--- config.mk ---
export PLATFORM = asap7
export DESIGN_NAME = mips_state_dump_flat
export DESIGN_NICKNAME = d
export VERILOG_FILES = /design/src/rtl/mips_dbg_pkg.sv /design/src/rtl/mips_state_dump_if.sv /design/src/rtl/mips_halt_detector.sv /design/src/rtl/mips_state_dump.sv /design/src/flat_wrapper.sv
export SDC_FILE = /design/constraint.sdc
export NUM_CORES = 1
export LEC_CHECK = 0
export BUFFER_PORTS_ARGS = -buffer_cell BUFx4_ASAP7_75t_R
export CORE_ASPECT_RATIO = 0.6
export CORE_MARGIN = 1.5
export CORE_UTILIZATION = 42
export CORNER = WC
export CTS_CLUSTER_DIAMETER = 10
export DETAILED_ROUTE_END_ITERATION = 8
export PLACE_DENSITY_LB_ADDON = 0.08
export SYNTH_ARGS = -nofsm -noshare
export SYNTH_HDL_FRONTEND = slang
export SYNTH_SLANG_ARGS = --single-unit
export TNS_END_PERCENT = 30
--- constraint.sdc ---
# times in ps, capacitances in fF
create_clock -name clk -period 620 [get_ports clk]
set_input_delay 155 -clock clk [delete_from_list [all_inputs] [get_ports clk]]
set_output_delay 155 -clock clk [all_outputs]
set_load 2 [all_outputs]
--- src/rtl/mips_dbg_pkg.sv ---
// Shared constants for the MIPS end-of-run state dump engine.
// Record tags, halt causes, dump FSM states and record index width.
package mips_dbg_pkg;

  localparam int IDX_W = 16;

  localparam logic [1:0] TAG_PC  = 2'd0;
  localparam logic [1:0] TAG_REG = 2'd1;
  localparam logic [1:0] TAG_MEM = 2'd2;
  localparam logic [1:0] TAG_END = 2'd3;

  localparam logic CAUSE_HALT    = 1'b0;
  localparam logic CAUSE_TIMEOUT = 1'b1;

  typedef enum logic [3:0] {
    S_IDLE,
    S_RUN,
    S_SETTLE,
    S_EMIT_PC,
    S_RD,
    S_CAP,
    S_EMIT,
    S_EMIT_END,
    S_DONE
  } state_t;

endpackage

--- src/rtl/mips_state_dump_if.sv ---
// Tagged dump record stream with valid/ready handshake.
// master drives valid/tag/index/data, slave drives ready.
interface mips_state_dump_if
  import mips_dbg_pkg::*;
#(
  parameter int DATA_W = 32
);
  logic              valid;
  logic              ready;
  logic [1:0]        tag;
  logic [IDX_W-1:0]  index;
  logic [DATA_W-1:0] data;

  modport master (
    output valid, tag, index, data,
    input  ready
  );

  modport slave (
    input  valid, tag, index, data,
    output ready
  );
endinterface

--- src/rtl/mips_halt_detector.sv ---
// PC self-loop and run-cycle timeout detector for the dump engine.
// Ports: clk, rst_n, clear, en, pc in; hit, cause, cycle_cnt out.
module mips_halt_detector
  import mips_dbg_pkg::*;
#(
  parameter int ADDR_W      = 32,
  parameter int STALL_LIMIT = 8,
  parameter int TIMEOUT     = 1000000,
  parameter int CNT_W       = $clog2(TIMEOUT + 1)
) (
  input  logic              clk,
  input  logic              rst_n,
  input  logic              clear,
  input  logic              en,
  input  logic [ADDR_W-1:0] pc,
  output logic              hit,
  output logic              cause,
  output logic [CNT_W-1:0]  cycle_cnt
);

  localparam int ST_W = $clog2(STALL_LIMIT + 1);
  localparam logic [ST_W-1:0]  ST_LAST = ST_W'(STALL_LIMIT - 1);
  localparam logic [CNT_W-1:0] CYC_MAX = CNT_W'(TIMEOUT);

  logic [ADDR_W-1:0] prev_pc;
  logic [ST_W-1:0]   stall_cnt;
  logic [ST_W-1:0]   stall_nxt;
  logic [CNT_W-1:0]  cycle_nxt;
  logic              halt;
  logic              tout;

  // The first run cycle has no previous PC to compare with.
  always_comb begin
    cycle_nxt = cycle_cnt;
    if (cycle_cnt != CYC_MAX)
      cycle_nxt = cycle_cnt + CNT_W'(1);
    stall_nxt = '0;
    if (cycle_cnt != '0 && pc == prev_pc) begin
      stall_nxt = stall_cnt;
      if (stall_cnt != ST_LAST)
        stall_nxt = stall_cnt + ST_W'(1);
    end
    halt  = en && (stall_nxt == ST_LAST);
    tout  = en && (cycle_nxt == CYC_MAX);
    hit   = halt || tout;
    cause = halt ? CAUSE_HALT : CAUSE_TIMEOUT;
  end

  always_ff @(posedge clk or negedge rst_n) begin
    if (!rst_n) begin
      prev_pc   <= '0;
      stall_cnt <= '0;
      cycle_cnt <= '0;
    end else if (clear) begin
      prev_pc   <= '0;
      stall_cnt <= '0;
      cycle_cnt <= '0;
    end else if (en) begin
      prev_pc   <= pc;
      stall_cnt <= stall_nxt;
      cycle_cnt <= cycle_nxt;
    end
  end

endmodule

--- src/rtl/mips_state_dump.sv ---
// End-of-run state capture: freezes the core, streams PC/regs/mem/END.
// Ports: clk, rst_n, start, pc, debug read ports, cpu_freeze, done, cause, dump stream.
module mips_state_dump
  import mips_dbg_pkg::*;
#(
  parameter int          DATA_W      = 32,
  parameter int          ADDR_W      = 32,
  parameter int          NUM_REGS    = 32,
  parameter int unsigned MEM_BASE    = 0,
  parameter int          MEM_WORDS   = 12,
  parameter int          STALL_LIMIT = 8,
  parameter int          TIMEOUT     = 1000000,
  parameter int          REG_IDX_W   = $clog2(NUM_REGS),
  parameter int          CNT_W       = $clog2(TIMEOUT + 1)
) (
  input  logic                 clk,
  input  logic                 rst_n,
  input  logic                 start,
  input  logic [ADDR_W-1:0]    pc,
  output logic                 cpu_freeze,
  output logic [REG_IDX_W-1:0] rf_rd_idx,
  input  logic [DATA_W-1:0]    rf_rd_data,
  output logic [ADDR_W-1:0]    dm_rd_addr,
  input  logic [DATA_W-1:0]    dm_rd_data,
  output logic                 done,
  output logic                 cause,
  mips_state_dump_if.master    dump
);

  localparam logic [IDX_W-1:0] LAST_REG = IDX_W'(NUM_REGS - 1);
  localparam logic [IDX_W-1:0] LAST_MEM =
    IDX_W'((MEM_WORDS == 0) ? 0 : MEM_WORDS - 1);

  state_t           state;
  logic             mem_phase;
  logic             hit;
  logic             hit_cause;
  logic [CNT_W-1:0] cycle_cnt;

  mips_halt_detector #(
    .ADDR_W      (ADDR_W),
    .STALL_LIMIT (STALL_LIMIT),
    .TIMEOUT     (TIMEOUT),
    .CNT_W       (CNT_W)
  ) u_det (
    .clk       (clk),
    .rst_n     (rst_n),
    .clear     (state == S_IDLE),
    .en        (state == S_RUN),
    .pc        (pc),
    .hit       (hit),
    .cause     (hit_cause),
    .cycle_cnt (cycle_cnt)
  );

  always_ff @(posedge clk or negedge rst_n) begin
    if (!rst_n) begin
      state      <= S_IDLE;
      mem_phase  <= 1'b0;
      cpu_freeze <= 1'b0;
      done       <= 1'b0;
      cause      <= 1'b0;
      rf_rd_idx  <= '0;
      dm_rd_addr <= '0;
      dump.valid <= 1'b0;
      dump.tag   <= '0;
      dump.index <= '0;
      dump.data  <= '0;
    end else begin
      unique case (state)
        S_IDLE: begin
          mem_phase  <= 1'b0;
          rf_rd_idx  <= '0;
          dm_rd_addr <= '0;
          if (start)
            state <= S_RUN;
        end
        S_RUN: begin
          if (hit) begin
            cause      <= hit_cause;
            cpu_freeze <= 1'b1;
            state      <= S_SETTLE;
          end
        end
        S_SETTLE: begin
          dump.valid <= 1'b1;
          dump.tag   <= TAG_PC;
          dump.index <= '0;
          dump.data  <= DATA_W'(pc);
          state      <= S_EMIT_PC;
        end
        S_EMIT_PC: begin
          if (dump.ready) begin
            dump.valid <= 1'b0;
            state      <= S_RD;
          end
        end
        S_RD: state <= S_CAP;
        S_CAP: begin
          dump.valid <= 1'b1;
          dump.tag   <= mem_phase ? TAG_MEM : TAG_REG;
          dump.data  <= mem_phase ? dm_rd_data : rf_rd_data;
          state      <= S_EMIT;
        end
        S_EMIT: begin
          if (dump.ready) begin
            if (!mem_phase && dump.index != LAST_REG) begin
              dump.valid <= 1'b0;
              dump.index <= dump.index + IDX_W'(1);
              rf_rd_idx  <= rf_rd_idx + REG_IDX_W'(1);
              state      <= S_RD;
            end else if (!mem_phase && MEM_WORDS != 0) begin
              dump.valid <= 1'b0;
              dump.index <= '0;
              mem_phase  <= 1'b1;
              dm_rd_addr <= ADDR_W'(MEM_BASE);
              state      <= S_RD;
            end else if (mem_phase && dump.index != LAST_MEM) begin
              dump.valid <= 1'b0;
              dump.index <= dump.index + IDX_W'(1);
              dm_rd_addr <= dm_rd_addr + ADDR_W'(4);
              state      <= S_RD;
            end else begin
              // valid stays high: END follows with no bubble
              dump.tag   <= TAG_END;
              dump.index <= '0;
              dump.data  <= DATA_W'(cycle_cnt);
              state      <= S_EMIT_END;
            end
          end
        end
        S_EMIT_END: begin
          if (dump.ready) begin
            dump.valid <= 1'b0;
            done       <= 1'b1;
            state      <= S_DONE;
          end
        end
        S_DONE: begin
          if (!start) begin
            done       <= 1'b0;
            cpu_freeze <= 1'b0;
            state      <= S_IDLE;
          end
        end
        default: state <= S_IDLE;
      endcase
    end
  end

endmodule

--- src/flat_wrapper.sv ---
// flat-port wrapper written by rule: the top's interface ports become plain ports
module mips_state_dump_flat import mips_dbg_pkg::*;
#(
  parameter int          DATA_W      = 32,
  parameter int          ADDR_W      = 32,
  parameter int          NUM_REGS    = 32,
  parameter int unsigned MEM_BASE    = 0,
  parameter int          MEM_WORDS   = 12,
  parameter int          STALL_LIMIT = 8,
  parameter int          TIMEOUT     = 1000000,
  parameter int          REG_IDX_W   = $clog2(NUM_REGS),
  parameter int          CNT_W       = $clog2(TIMEOUT + 1)
)
  (clk, rst_n, start, pc, cpu_freeze, rf_rd_idx, rf_rd_data, dm_rd_addr, dm_rd_data, done, cause, dump_valid, dump_tag, dump_index, dump_data, dump_ready);
  mips_state_dump_if #(.DATA_W(DATA_W)) dump_i ();
  input  logic clk;
  input  logic rst_n;
  input  logic start;
  input  logic [ADDR_W-1:0] pc;
  output logic cpu_freeze;
  output logic [REG_IDX_W-1:0] rf_rd_idx;
  input  logic [DATA_W-1:0] rf_rd_data;
  output logic [ADDR_W-1:0] dm_rd_addr;
  input  logic [DATA_W-1:0] dm_rd_data;
  output logic done;
  output logic cause;
  output wire logic [$bits(dump_i.valid)-1:0] dump_valid;
  output wire logic [$bits(dump_i.tag)-1:0] dump_tag;
  output wire logic [$bits(dump_i.index)-1:0] dump_index;
  output wire logic [$bits(dump_i.data)-1:0] dump_data;
  input wire logic [$bits(dump_i.ready)-1:0] dump_ready;
  assign dump_valid = dump_i.valid;
  assign dump_tag = dump_i.tag;
  assign dump_index = dump_i.index;
  assign dump_data = dump_i.data;
  assign dump_i.ready = dump_ready;
  mips_state_dump #(.DATA_W(DATA_W), .ADDR_W(ADDR_W), .NUM_REGS(NUM_REGS), .MEM_BASE(MEM_BASE), .MEM_WORDS(MEM_WORDS), .STALL_LIMIT(STALL_LIMIT), .TIMEOUT(TIMEOUT), .REG_IDX_W(REG_IDX_W), .CNT_W(CNT_W)) u_core (.clk(clk), .rst_n(rst_n), .start(start), .pc(pc), .cpu_freeze(cpu_freeze), .rf_rd_idx(rf_rd_idx), .rf_rd_data(rf_rd_data), .dm_rd_addr(dm_rd_addr), .dm_rd_data(dm_rd_data), .done(done), .cause(cause), .dump(dump_i));
endmodule
## Yosys cells after proc, flatten, opt, wreduce, memory -nomap -nowiden

Index checks and enable logic that the tools add are counted.

| word-level totals | value |
|---|---|
| input bits | 100 |
| word-level logic and storage cells | 134 |
| output and inout port bits | 91 |
| register bits | 152 |

| operators by class | value |
|---|---|
| muxes and demuxes | 59 |
| equality and inequality tests | 28 |
| $add $sub $neg | 5 |
| reduce and logical (&&, ||, !) cells | 28 |

Operators by type and width:

| kind | count |
|---|---|
| 2-to-1 mux 32 bit | 11 |
| one-hot mux 32 bit (3 select lines) | 1 |
| 2-to-1 mux 16 bit | 4 |
| one-hot mux 32 bit (2 select lines) | 1 |
| 2-to-1 mux 20 bit | 3 |
| 2-to-1 mux 4 bit | 12 |
| one-hot mux 4 bit (9 select lines) | 1 |
| adder 32 x 3 -> 32 bit (second input constant) | 1 |
| equality test 32 bit | 1 |
| one-hot mux 16 bit (2 select lines) | 1 |
| adder 20 x 1 -> 20 bit (second input constant) | 1 |
| equality test 20 bit (second input constant) | 1 |
| equality test 4 x 3 -> 1 bit (second input constant) | 5 |
| inequality test 20 bit (second input constant) | 1 |
| nonzero test 20 bit | 1 |
| adder 16 x 1 -> 16 bit (second input constant) | 1 |
| inequality test 16 x 4 -> 1 bit (second input constant) | 1 |
| inequality test 16 x 5 -> 1 bit (second input constant) | 1 |
| inequality test 2 bit (second input constant) | 7 |
| 2-to-1 mux 2 bit | 6 |
| AND reduction 3 bit | 4 |
| 2-to-1 mux 1 bit | 11 |
| 2-to-1 mux 5 bit | 2 |
| one-hot mux 5 bit (2 select lines) | 1 |
| 23 further kinds | 41 |

## Logic depth before layout (Yosys ltp)

Gate-level depths: netlist of the first run.

| depth | value |
|---|---|
| depth after elaboration | 8 |
| mapped depth | 9 |
| mapped depth without buffers | 6 |

## Hierarchy

Synthesis of the first run repeated with hierarchy kept, for this count alone.

| unflattened totals | value |
|---|---|
| cells, all modules | 1046 |
| area total of the unflattened synthesis | 141.353 um2 |

Modules (own cells, without submodules):

| module | area an instance (um2) | seq. area each (um2) | times used | cells each |
|---|---|---|---|---|
| mips_state_dump | 87.830 | 35.634 | 1 | 665 |
| mips_halt_detector | 53.523 | 21.228 | 1 | 381 |

## Worst setup path before layout of the first run

OpenSTA, ideal clock, no wires.

| path | value |
|---|---|
| path type | input to register |
| start point | input port dump_ready |
| end point | register u_core.dm_rd_addr[24] |
| library setup time | 39.2 ps |
| path buffers | 2 |
| required time | 580.8 ps |
| slack | 45.2 ps |
| stages | 7 |
| data arrival time | 535.6 ps |
| cell sequence | BUFx2 > AND5x1 > NOR2x1 > OR3x1 > BUFx3 > OR3x1 > OAI21x1 |

| on the way | value |
|---|---|
| word-level cells in the longest chain between the ends | 2 |

Ends and longest elaborated chain:

| element | line | source |
|---|---|---|
| start, declared | flat_wrapper.sv:31 | `input wire logic [$bits(dump_i.ready)-1:0] dump_ready;` |
| inequality test 2 bit (no line) | -- |  |
| AND reduction 4 bit (no line) | -- |  |
| end signal, assigned | mips_state_dump.sv:116 | `dm_rd_addr <= ADDR_W'(MEM_BASE);` |
| end signal, assigned | mips_state_dump.sv:121 | `dm_rd_addr <= dm_rd_addr + ADDR_W'(4);` |
| end, declared | mips_state_dump.sv:23 | `output logic [ADDR_W-1:0] dm_rd_addr,` |

Every way passes these cells.
A chain may end at the register's enable or synchronous reset.

## Worst setup path in the final report of the first run

| path | value |
|---|---|
| start point | register u_core.state[1] |
| end point | register u_core.dm_rd_addr[31] |

| on the way | value |
|---|---|
| word-level cells in the longest chain between the ends | 3 |
| elaborated cells between the ends (all ways) | 8 |
| those cells by class | eq/ne (4); mux (1); reduce/logical (3) |

Ends and longest elaborated chain:

| element | line | source |
|---|---|---|
| start, declared | mips_state_dump.sv:34 | `state_t state;` |
| start signal, assigned | mips_state_dump.sv:58 | `state <= S_IDLE;` |
| start signal, assigned | mips_state_dump.sv:76 | `state <= S_RUN;` |
| start signal, assigned | mips_state_dump.sv:82 | `state <= S_SETTLE;` |
| equality test 4 x 3 -> 1 bit / logical NOT 4 bit (equally long branches) | mips_state_dump.sv:70 | `unique case (state)` |
| inequality test 3 bit (no line), or another cell as far along | -- |  |
| AND reduction 4 bit (no line) | -- |  |

Several ways; a longest one is shown, not always the timed one.

==> results of run 1 <==
[layer usage]
metal,global-route usage,part of all wire,vias up
M6,0,0,0
M1,-,-,3914
M4,0.0270,0.097,179
M5,0.0338,0.052,0
M7,0,0,-
M3,0.168,0.42,839
M2,0.262,0.43,6183
[cell usage in the layout (no fill, tap or decap), drive strengths merged, types with 16 or more instances in the layout]
cell       instances
AND2              30
AND3              16
AND4              26
AO21              62
AO22              37
AO32              56
BUF              259
DFFASRHQN        150
INV              165
NAND2             23
OA21              60
OAI21             37
OR2               16
OR3               58
OR4               20
TIEHI            150
XOR2              28
[where the power goes]
part           leakage, nW  internal [mW]  switching (mW)
registers              316          0.264          0.0339
logic                 1420          0.279           0.291
clock network          146          0.171           0.103
total                 1890          0.714           0.428
[flip-flops by register name, summed over array words and instances, names as in the netlist]
name                    count
u_core.dump.index          16
u_core.done                 1
u_core.rf_rd_idx            5
u_core.dump.tag             2
u_core.dump.data           32
u_core.u_det.cycle_cnt     20
u_core.dump.valid           1
u_core.state                4
u_core.u_det.prev_pc       32
u_core.mem_phase            1
u_core.u_det.stall_cnt      4
u_core.dm_rd_addr          30
u_core.cause                1
u_core.cpu_freeze           1
[worst paths after layout]
check                                             from                                    to  slack (ps)
max                        u_core.state[1]$_DFFE_PN0P_     u_core.dm_rd_addr[31]$_DFFE_PN0P_          38
min                                              rst_n     u_core.dump.index[13]$_DFFE_PN0P_          36
max reg2reg                u_core.state[1]$_DFFE_PN0P_     u_core.dm_rd_addr[31]$_DFFE_PN0P_          38
min reg2reg                    u_core.done$_DFFE_PN0P_               u_core.done$_DFFE_PN0P_          85
max in group asynchronous                        rst_n  u_core.u_det.prev_pc[10]$_DFFE_PN0P_         360
min in group clk               u_core.done$_DFFE_PN0P_               u_core.done$_DFFE_PN0P_          85
[through the flow]
stage / total power [mW] / worst slack (ps) / hold WS [ps]
after floorplan: 0.733 / 45.2 / 80.1
after global placement: 0.868 / 49.3 / 86.0
after detailed placement: 0.871 / 48.9 / 85.5
after CTS: 1.15 / 45.4 / 56.8
after global routing: 1.18 / 21.2 / 44.2
final: 1.14 / 38.3 / 36.1
[worst register-to-register path: cells and delay by family, from the launching register on]
kind,cells,stage delay (ps)
DFF,1,121
buffers and inverters,2,124
and+or+nand+nor,3,198
AOI/OAI and AO/OA,1,100
[area by class of cell]
| class | instances | area (um^2) |
|---|---|---|
| timing repair buffer | 236 | 23.0 |
| multi-input combinational | 575 | 63.2 |
| inverter | 157 | 6.88 |
| tap | 100 | 2.92 |
| sequential | 150 | 56.9 |
| clock buffer | 23 | 6.21 |
| tie | 152 | 6.65 |
| fill | 1725 | 143 |
| clock inverter | 9 | 0.991 |
[logic make-up (layout without fill, tap and decap cells)]
group	count (synthesis)	count (layout)	share of synthesized area
compound gates	302	302	0.257
other cells	2	152	0.000656
buf+inv	243	425	0.0997
flops	150	150	0.426
simple gates	233	233	0.168
xor+xnor	40	40	0.0484
==> metrics, run 1 <==
H-tree lvl count 4; vias 11100; CTS tree done; initial core utilization 0.431; full die area 437 um^2; area share of the largest cell type after synthesis 0.426; vias in the first global route 9433; Hold Fails Final Rpt 0; warnings from Yosys 1; later-pin clock latency in the skew report 117 ps; Clock Sinks 150; M2 wire length 1560 um; hold crit path type input pin to asynchronous set/reset pin; total grt overflow 0; Clk Tree Root Cell BUFx8; Worst Skew about 11 ps; Post-DP Area roughly 160 um^2; Die H 16.8 um; area grow syn2layout 25.0%; Slew Limit Headroom 0.0642; Post-Route Utilization 0.538; Final Cycle Share 0.938; WL M4 ~350 um; MaxCap Viol Count 0; FMAX 1720 MHz; Worst-path clk slew roughly 19 ps; Cells after Synth 970; Crit path depth 6; routed wl M3 around 1500 um; Placer Congestion 0.578; io pins 191; die width 26.0 um; Setup CP Type flip-flop to flip-flop; endpoints failing setup 0; post-synthesis cell area 133 um^2; Peak VDD IR 2870 uV; first-pass detailed-route iteration total 4; setup tns final 0 ps; DRC viols 0; post-DP HPWL between 2000 and 3000 um; most frequent cell after synthesis INVx1; CP Cell Sequence INVx1 > AND4x1 > BUFx2 > NAND2x1 > AO221x1 > AND3x2; postcts setup bufs 0; CTS resizes 0; Main synth FF type DFFASRHQNx1; global-route wire length before repair around 5400 um; Seq/Total Area, Yosys 0.426; pin count of the biggest net entering global routing 74; P_leak 1890 nW; first-iteration detailed-routing DRC count roughly 280; CP top delay family simple AND/OR/NAND/NOR gates; clock buffer depth 2; Worst Tran Pin Value 299 ps; unrepaired setup endpoints after global routing false; Vias/cell slightly below 8; WL per Instance 2.60 um; Post-DRT Antenna Nets 0; hold buffers post-CTS 0; Row Count 50; critical path's largest stage delay 121 ps; top cell type by total area after synthesis DFFASRHQNx1; synthesized area per cell 0.138 um^2; WL final 3650 um; Critical Path Sink Type flip-flop; Netlist cell types 40; Core ar. about 310 um^2; share of cells above drive strength 1 0.329; CP Launch Type flip-flop; Layout Cells excl Fill about 1400; Synth area leaders DFFASRHQNx1 (43%), INVx1 (5.1%), AO32x1 (4.9%); Final Critical Period 582 ps; FF-to-FF path depth 6; port bufs 188; WP data arrival 658 ps; top post-synthesis cells by count INVx1 (157), DFFASRHQNx1 (150), BUFx2 (79); gr usage total 0.0993; CP required 697 ps; Synth Register Bits 150; Max Slew Vio Count 0; total CTS buffers 17; fin nets about 1400; FFs w/ async S/R, synth 1.00; dpl cells 1370; WP buf/inv 2; run status finished clean; slowest stage cell, crit path DFFASRHQNx1; Critical Path Fanout Max 23; antenna cell count 0; Power Density 6860 nW/um^2; design area 167 um^2
Power figures use the tool's default switching activity.
==> run 2, diff against run 1 <==
CORE_ASPECT_RATIO = 1.25   (was 0.6)
==> metrics, run 2 (synthesized netlist as in run 1, its figures left out) <==
run status finished clean; Die H 22.9 um; CP top delay family simple AND/OR/NAND/NOR gates; WP data arrival 669 ps; commonest non-fill, non-tap cells in the layout BUFx4 (188), INVx1 (156), DFFASRHQNx1 (150), TIEHIx1 (150), AO21x1 (62); endpoints failing setup 0; Critical Path Sink Type flip-flop; final worst setup slack between 40 and 50 ps; Post-Route Utilization 0.529; WP buf/inv 2; dpl cells between 1000 and 1500; DRC viols 0; Post-DP Area about 160 um^2; pin count of the biggest net entering global routing roughly 70; slowest stage cell, crit path DFFASRHQNx1; Power Density 6390 nW/um^2; initial core utilization 0.426; fin nets 1384; die width around 19 um; critical path's largest stage delay roughly 120 ps; share of cells above drive strength 1 0.326; gr usage total 0.0962; Final Critical Period 575 ps; total power 1.06 mW; total CTS buffers 17; WL per Instance between 2 and 2.5 um; Layout Cells excl Fill around 1400; first-pass detailed-route iteration total 4; full die area 434 um^2; later-pin clock latency in the skew report between 100 and 150 ps; post-DP HPWL roughly 2700 um; Setup CP Type flip-flop to flip-flop; Slew Limit Headroom 0.306; vias 10600; io pins ~190; Setup WS pre-CTS 48.6 ps; CP required 714 ps; # fillers 1781; total grt overflow 0; design area ~170 um^2; Worst Tran Pin Value 222 ps; vias in the first global route roughly 9700; Most common cell on crit path BUFx2; Peak VDD IR 2540 uV; port bufs 188; global-route wire length before repair about 5400 um; MaxCap Viol Count 0; CTS tree done; hold crit path type input pin to asynchronous set/reset pin; hold buffers post-CTS 0; Core ar. 313 um^2; Hold Slack 25.3 ps; commonest non-fill, non-tap cell in the layout BUFx4; first-iteration detailed-routing DRC count approximately 280; CP Cell Sequence BUFx2 > AND4x1 > BUFx2 > NAND2x1 > AO221x1 > AND3x2; unrepaired setup endpoints after global routing false; Worst-path clk slew ~24 ps; CP Launch Type flip-flop; Final Cycle Share 0.927; clock buffer depth 2; Post-DRT Antenna Nets 0; Worst Skew about 8.2 ps; Hold Fails Final Rpt 0; setup tns final 0 ps; Row Count 73; antenna cell count 0; P_leak between 1500 and 2000 nW; Placer Congestion 0.572; Clock Sinks 150; Max Slew Vio Count 0; WL final 3500 um; Largest regs u_core.dump.data x32, u_core.u_det.prev_pc x32, u_core.dm_rd_addr x30; FMAX roughly 1700 MHz; CTS resizes 0; Critical Path Fanout Max 23; Clk Tree Root Cell BUFx4; Vias/cell 7.35; H-tree lvl count 4; area grow syn2layout 24.0%; postcts setup bufs 0
[run 2: worst paths after layout]
path,start,to,slack [ps],depth (start not counted)
min in group clk,pc[5],u_core.u_det.prev_pc[5]$_DFFE_PN0P_,71,2
worst max register to register,u_core.state[0]$_DFFE_PN0P_,u_core.dm_rd_addr[31]$_DFFE_PN0P_,45,6
worst min-delay path,rst_n,u_core.dm_rd_addr[12]$_DFFE_PN0P_,25,1
worst min register to register,u_core.done$_DFFE_PN0P_,u_core.done$_DFFE_PN0P_,84,1
worst max-delay path,u_core.state[0]$_DFFE_PN0P_,u_core.dm_rd_addr[31]$_DFFE_PN0P_,45,6
max in group asynchronous,rst_n,u_core.u_det.cycle_cnt[11]$_DFFE_PN0P_,423,2
[run 2: power breakdown]
| group | total, mW | switching [mW] | internal (mW) |
|---|---|---|---|
| registers | 0.297 | 0.0330 | 0.263 |
| logic | 0.563 | 0.287 | 0.275 |
| clock network | 0.198 | 0.0902 | 0.107 |
| total | 1.06 | 0.410 | 0.646 |
[run 2: metal layers]
layer	wire [um]	part of all wire	vias to the layer above	global-route usage
M6	0	0	0	0
M1	-	-	3903	-
M5	157	0.045	2	0.0340
M4	386	0.11	120	0.0465
M7	0	0	-	0
M2	1270	0.36	5984	0.205
M3	1690	0.48	592	0.188
[run 2: cell type report]
class / instances / area, um^2 / share of cell area
multi-input combinational: 575 / 63.2 / 0.382
clock buffer: 21 / 3.89 / 0.0235
clock inverter: 11 / 1.09 / 0.00661
inverter: 157 / 6.88 / 0.0416
timing repair buffer: 231 / 22.6 / 0.137
sequential: 150 / 56.9 / 0.344
tie: 152 / 6.65 / 0.0402
tap: 146 / 4.26 / 0.0257
[run 2: worst register-to-register path, stage delays in order, from the launching register on]
cell and delay [ps]:
DFFASRHQNx1 117, BUFx2 68, AND4x1 41, BUFx2 66, NAND2x1 86, AO221x1 100
AND3x2 65
==> run 3, diff against run 2 <==
CORE_ASPECT_RATIO = default   (was 1.25)
PLACE_DENSITY = 0.66   (was default)
PLACE_DENSITY_LB_ADDON = default   (was 0.08)
==> metrics, run 3 (synthesized netlist as in run 1, its figures left out) <==
Clk Tree Root Cell BUFx4; MaxCap Viol Count 0; WL M4 423 um; CP top delay family compound AO/OA/AOI/OAI gates; critical path's largest stage delay 128 ps; Core ar. around 310 um^2; pin count of the biggest net entering global routing 73; CTS resizes 0; Placer Congestion 0.569; final worst setup slack 41.7 ps; Max Slew Vio Count 0; Peak VDD IR 2360 uV; Crit path depth 6; global-route wire length before repair 5200 um; FMAX 1730 MHz; P_leak 1830 nW; share of cells above drive strength 1 0.326; CP Cell Sequence BUFx2 > OR5x1 > AOI21x1 > AO221x2 > AO221x1 > OA21x2; hold buffers post-CTS 0; full die area 434 um^2; antenna cell count 0; Vias/cell 7.61; total grt overflow 0; fin nets 1383; Largest regs u_core.dump.data x32, u_core.u_det.prev_pc x32, u_core.dm_rd_addr x30; Worst-path clk slew roughly 25 ps; WP buf/inv 1; CTS tree done; CP required 714 ps; commonest non-fill, non-tap cells in the layout BUFx4 (188), INVx1 (156), DFFASRHQNx1 (150), TIEHIx1 (150), AO21x1 (62); M2 wire length around 1300 um; port bufs 188; Critical Path Sink Type flip-flop; slowest stage cell, crit path DFFASRHQNx1; setup tns final 0 ps; hold crit path type input pin to asynchronous set/reset pin; Final Critical Period 578 ps; first-pass detailed-route iteration total 4; later-pin clock latency in the skew report 128 ps; Post-Route Utilization 0.530; postcts setup bufs 0; routed wl M3 1590 um; area grow syn2layout 23.9%; WL final 3470 um; Setup CP Type flip-flop to flip-flop; WL per Instance around 2.4 um; Clock Sinks 150; gr usage total 0.0944; vias about 11000; total CTS buffers 17; Post-DRT Antenna Nets 0; Row Count 65; Setup WS pre-CTS 55.0 ps; WP data arrival 672 ps; Power Density 6430 nW/um^2; io pins 191; commonest non-fill, non-tap cell in the layout BUFx4; DRC viols 0; clock buffer depth 2; run status finished clean; Slew Limit Headroom 0.316; Final Cycle Share 0.933; Critical Path Fanout Max 34; initial core utilization 0.428; die width 20.8 um; Max Used Layer M7; first-iteration detailed-routing DRC count 317; unrepaired setup endpoints after global routing false; endpoints failing setup 0; Worst Skew approximately 9.1 ps; CP Launch Type flip-flop; H-tree lvl count 4; Worst Tran Pin Value 219 ps; post-DP HPWL 2560 um; vias in the first global route 9294; FF-to-FF path depth 6; Hold Fails Final Rpt 0; Die H between 20 and 25 um
run 3: changes by cell type in the layout (fill, tap and decap cells not counted), sizes merged:
cell / delta
BUF: -2
CKINVDC: +1
run 3: area by class of cell:
class                           instances  area [um^2]
Clock buffer                           20         3.85
Clock inverter                         12         1.55
Fill cell                            1667          147
Inverter                              157         6.88
Multi-Input combinational cell        575         63.2
Sequential cell                       150         56.9
Tap cell                              130         3.79
Tie cell                              152         6.65
Timing Repair Buffer                  230         22.5
run 3: final timing paths:
| kind | startpoint | end | slack [ps] |
|---|---|---|---|
| max in group asynchronous | rst_n | u_core.u_det.prev_pc[4]$_DFFE_PN0P_ | 387 |
| min in group clk | pc[18] | u_core.u_det.prev_pc[18]$_DFFE_PN0P_ | 71 |
| max | u_core.state[1]$_DFFE_PN0P_ | u_core.dump.data[29]$_DFFE_PN0P_ | 42 |
| max reg2reg | u_core.state[1]$_DFFE_PN0P_ | u_core.dump.data[29]$_DFFE_PN0P_ | 42 |
| min reg2reg | u_core.dump.tag[0]$_DFFE_PN0P_ | u_core.dump.tag[0]$_DFFE_PN0P_ | 85 |
| min | rst_n | u_core.dump.index[11]$_DFFE_PN0P_ | 44 |
run 3: power by group:
part / switching (mW) / total, mW / internal, mW
Sequential: 0.0310 / 0.294 / 0.263
Clock: 0.0957 / 0.205 / 0.109
Combinational: 0.288 / 0.563 / 0.274
run 3: metrics by stage:
step | hold slack, ps | instances | area [um^2] | total power [mW]
CTS | 46.1 | 1426 | 165 | 1.07
global route | 41.3 | 1426 | 165 | 1.10
global placement | 83.7 | 1394 | 160 | 0.856
finish | 44.2 | 1426 | 165 | 1.06
detailed placement | 83.5 | 1394 | 160 | 0.859
floorplan | 80.1 | 1120 | 140 | 0.733
run 3: worst register-to-register path: cells and delay by family, from the launching register on:
family / cells / stage delay [ps]
AO/OA/AOI/OAI: 4 / 268
flip-flops: 1 / 128
AND/OR/NAND/NOR: 1 / 80
buffers and inverters: 1 / 69
run 3: layer usage:
metal,vias up,global-route usage
M1,3901,-
M2,5960,0.225
M3,839,0.177
M4,150,0.0279
M5,2,0.0343
M6,2,0
M7,-,0.00104
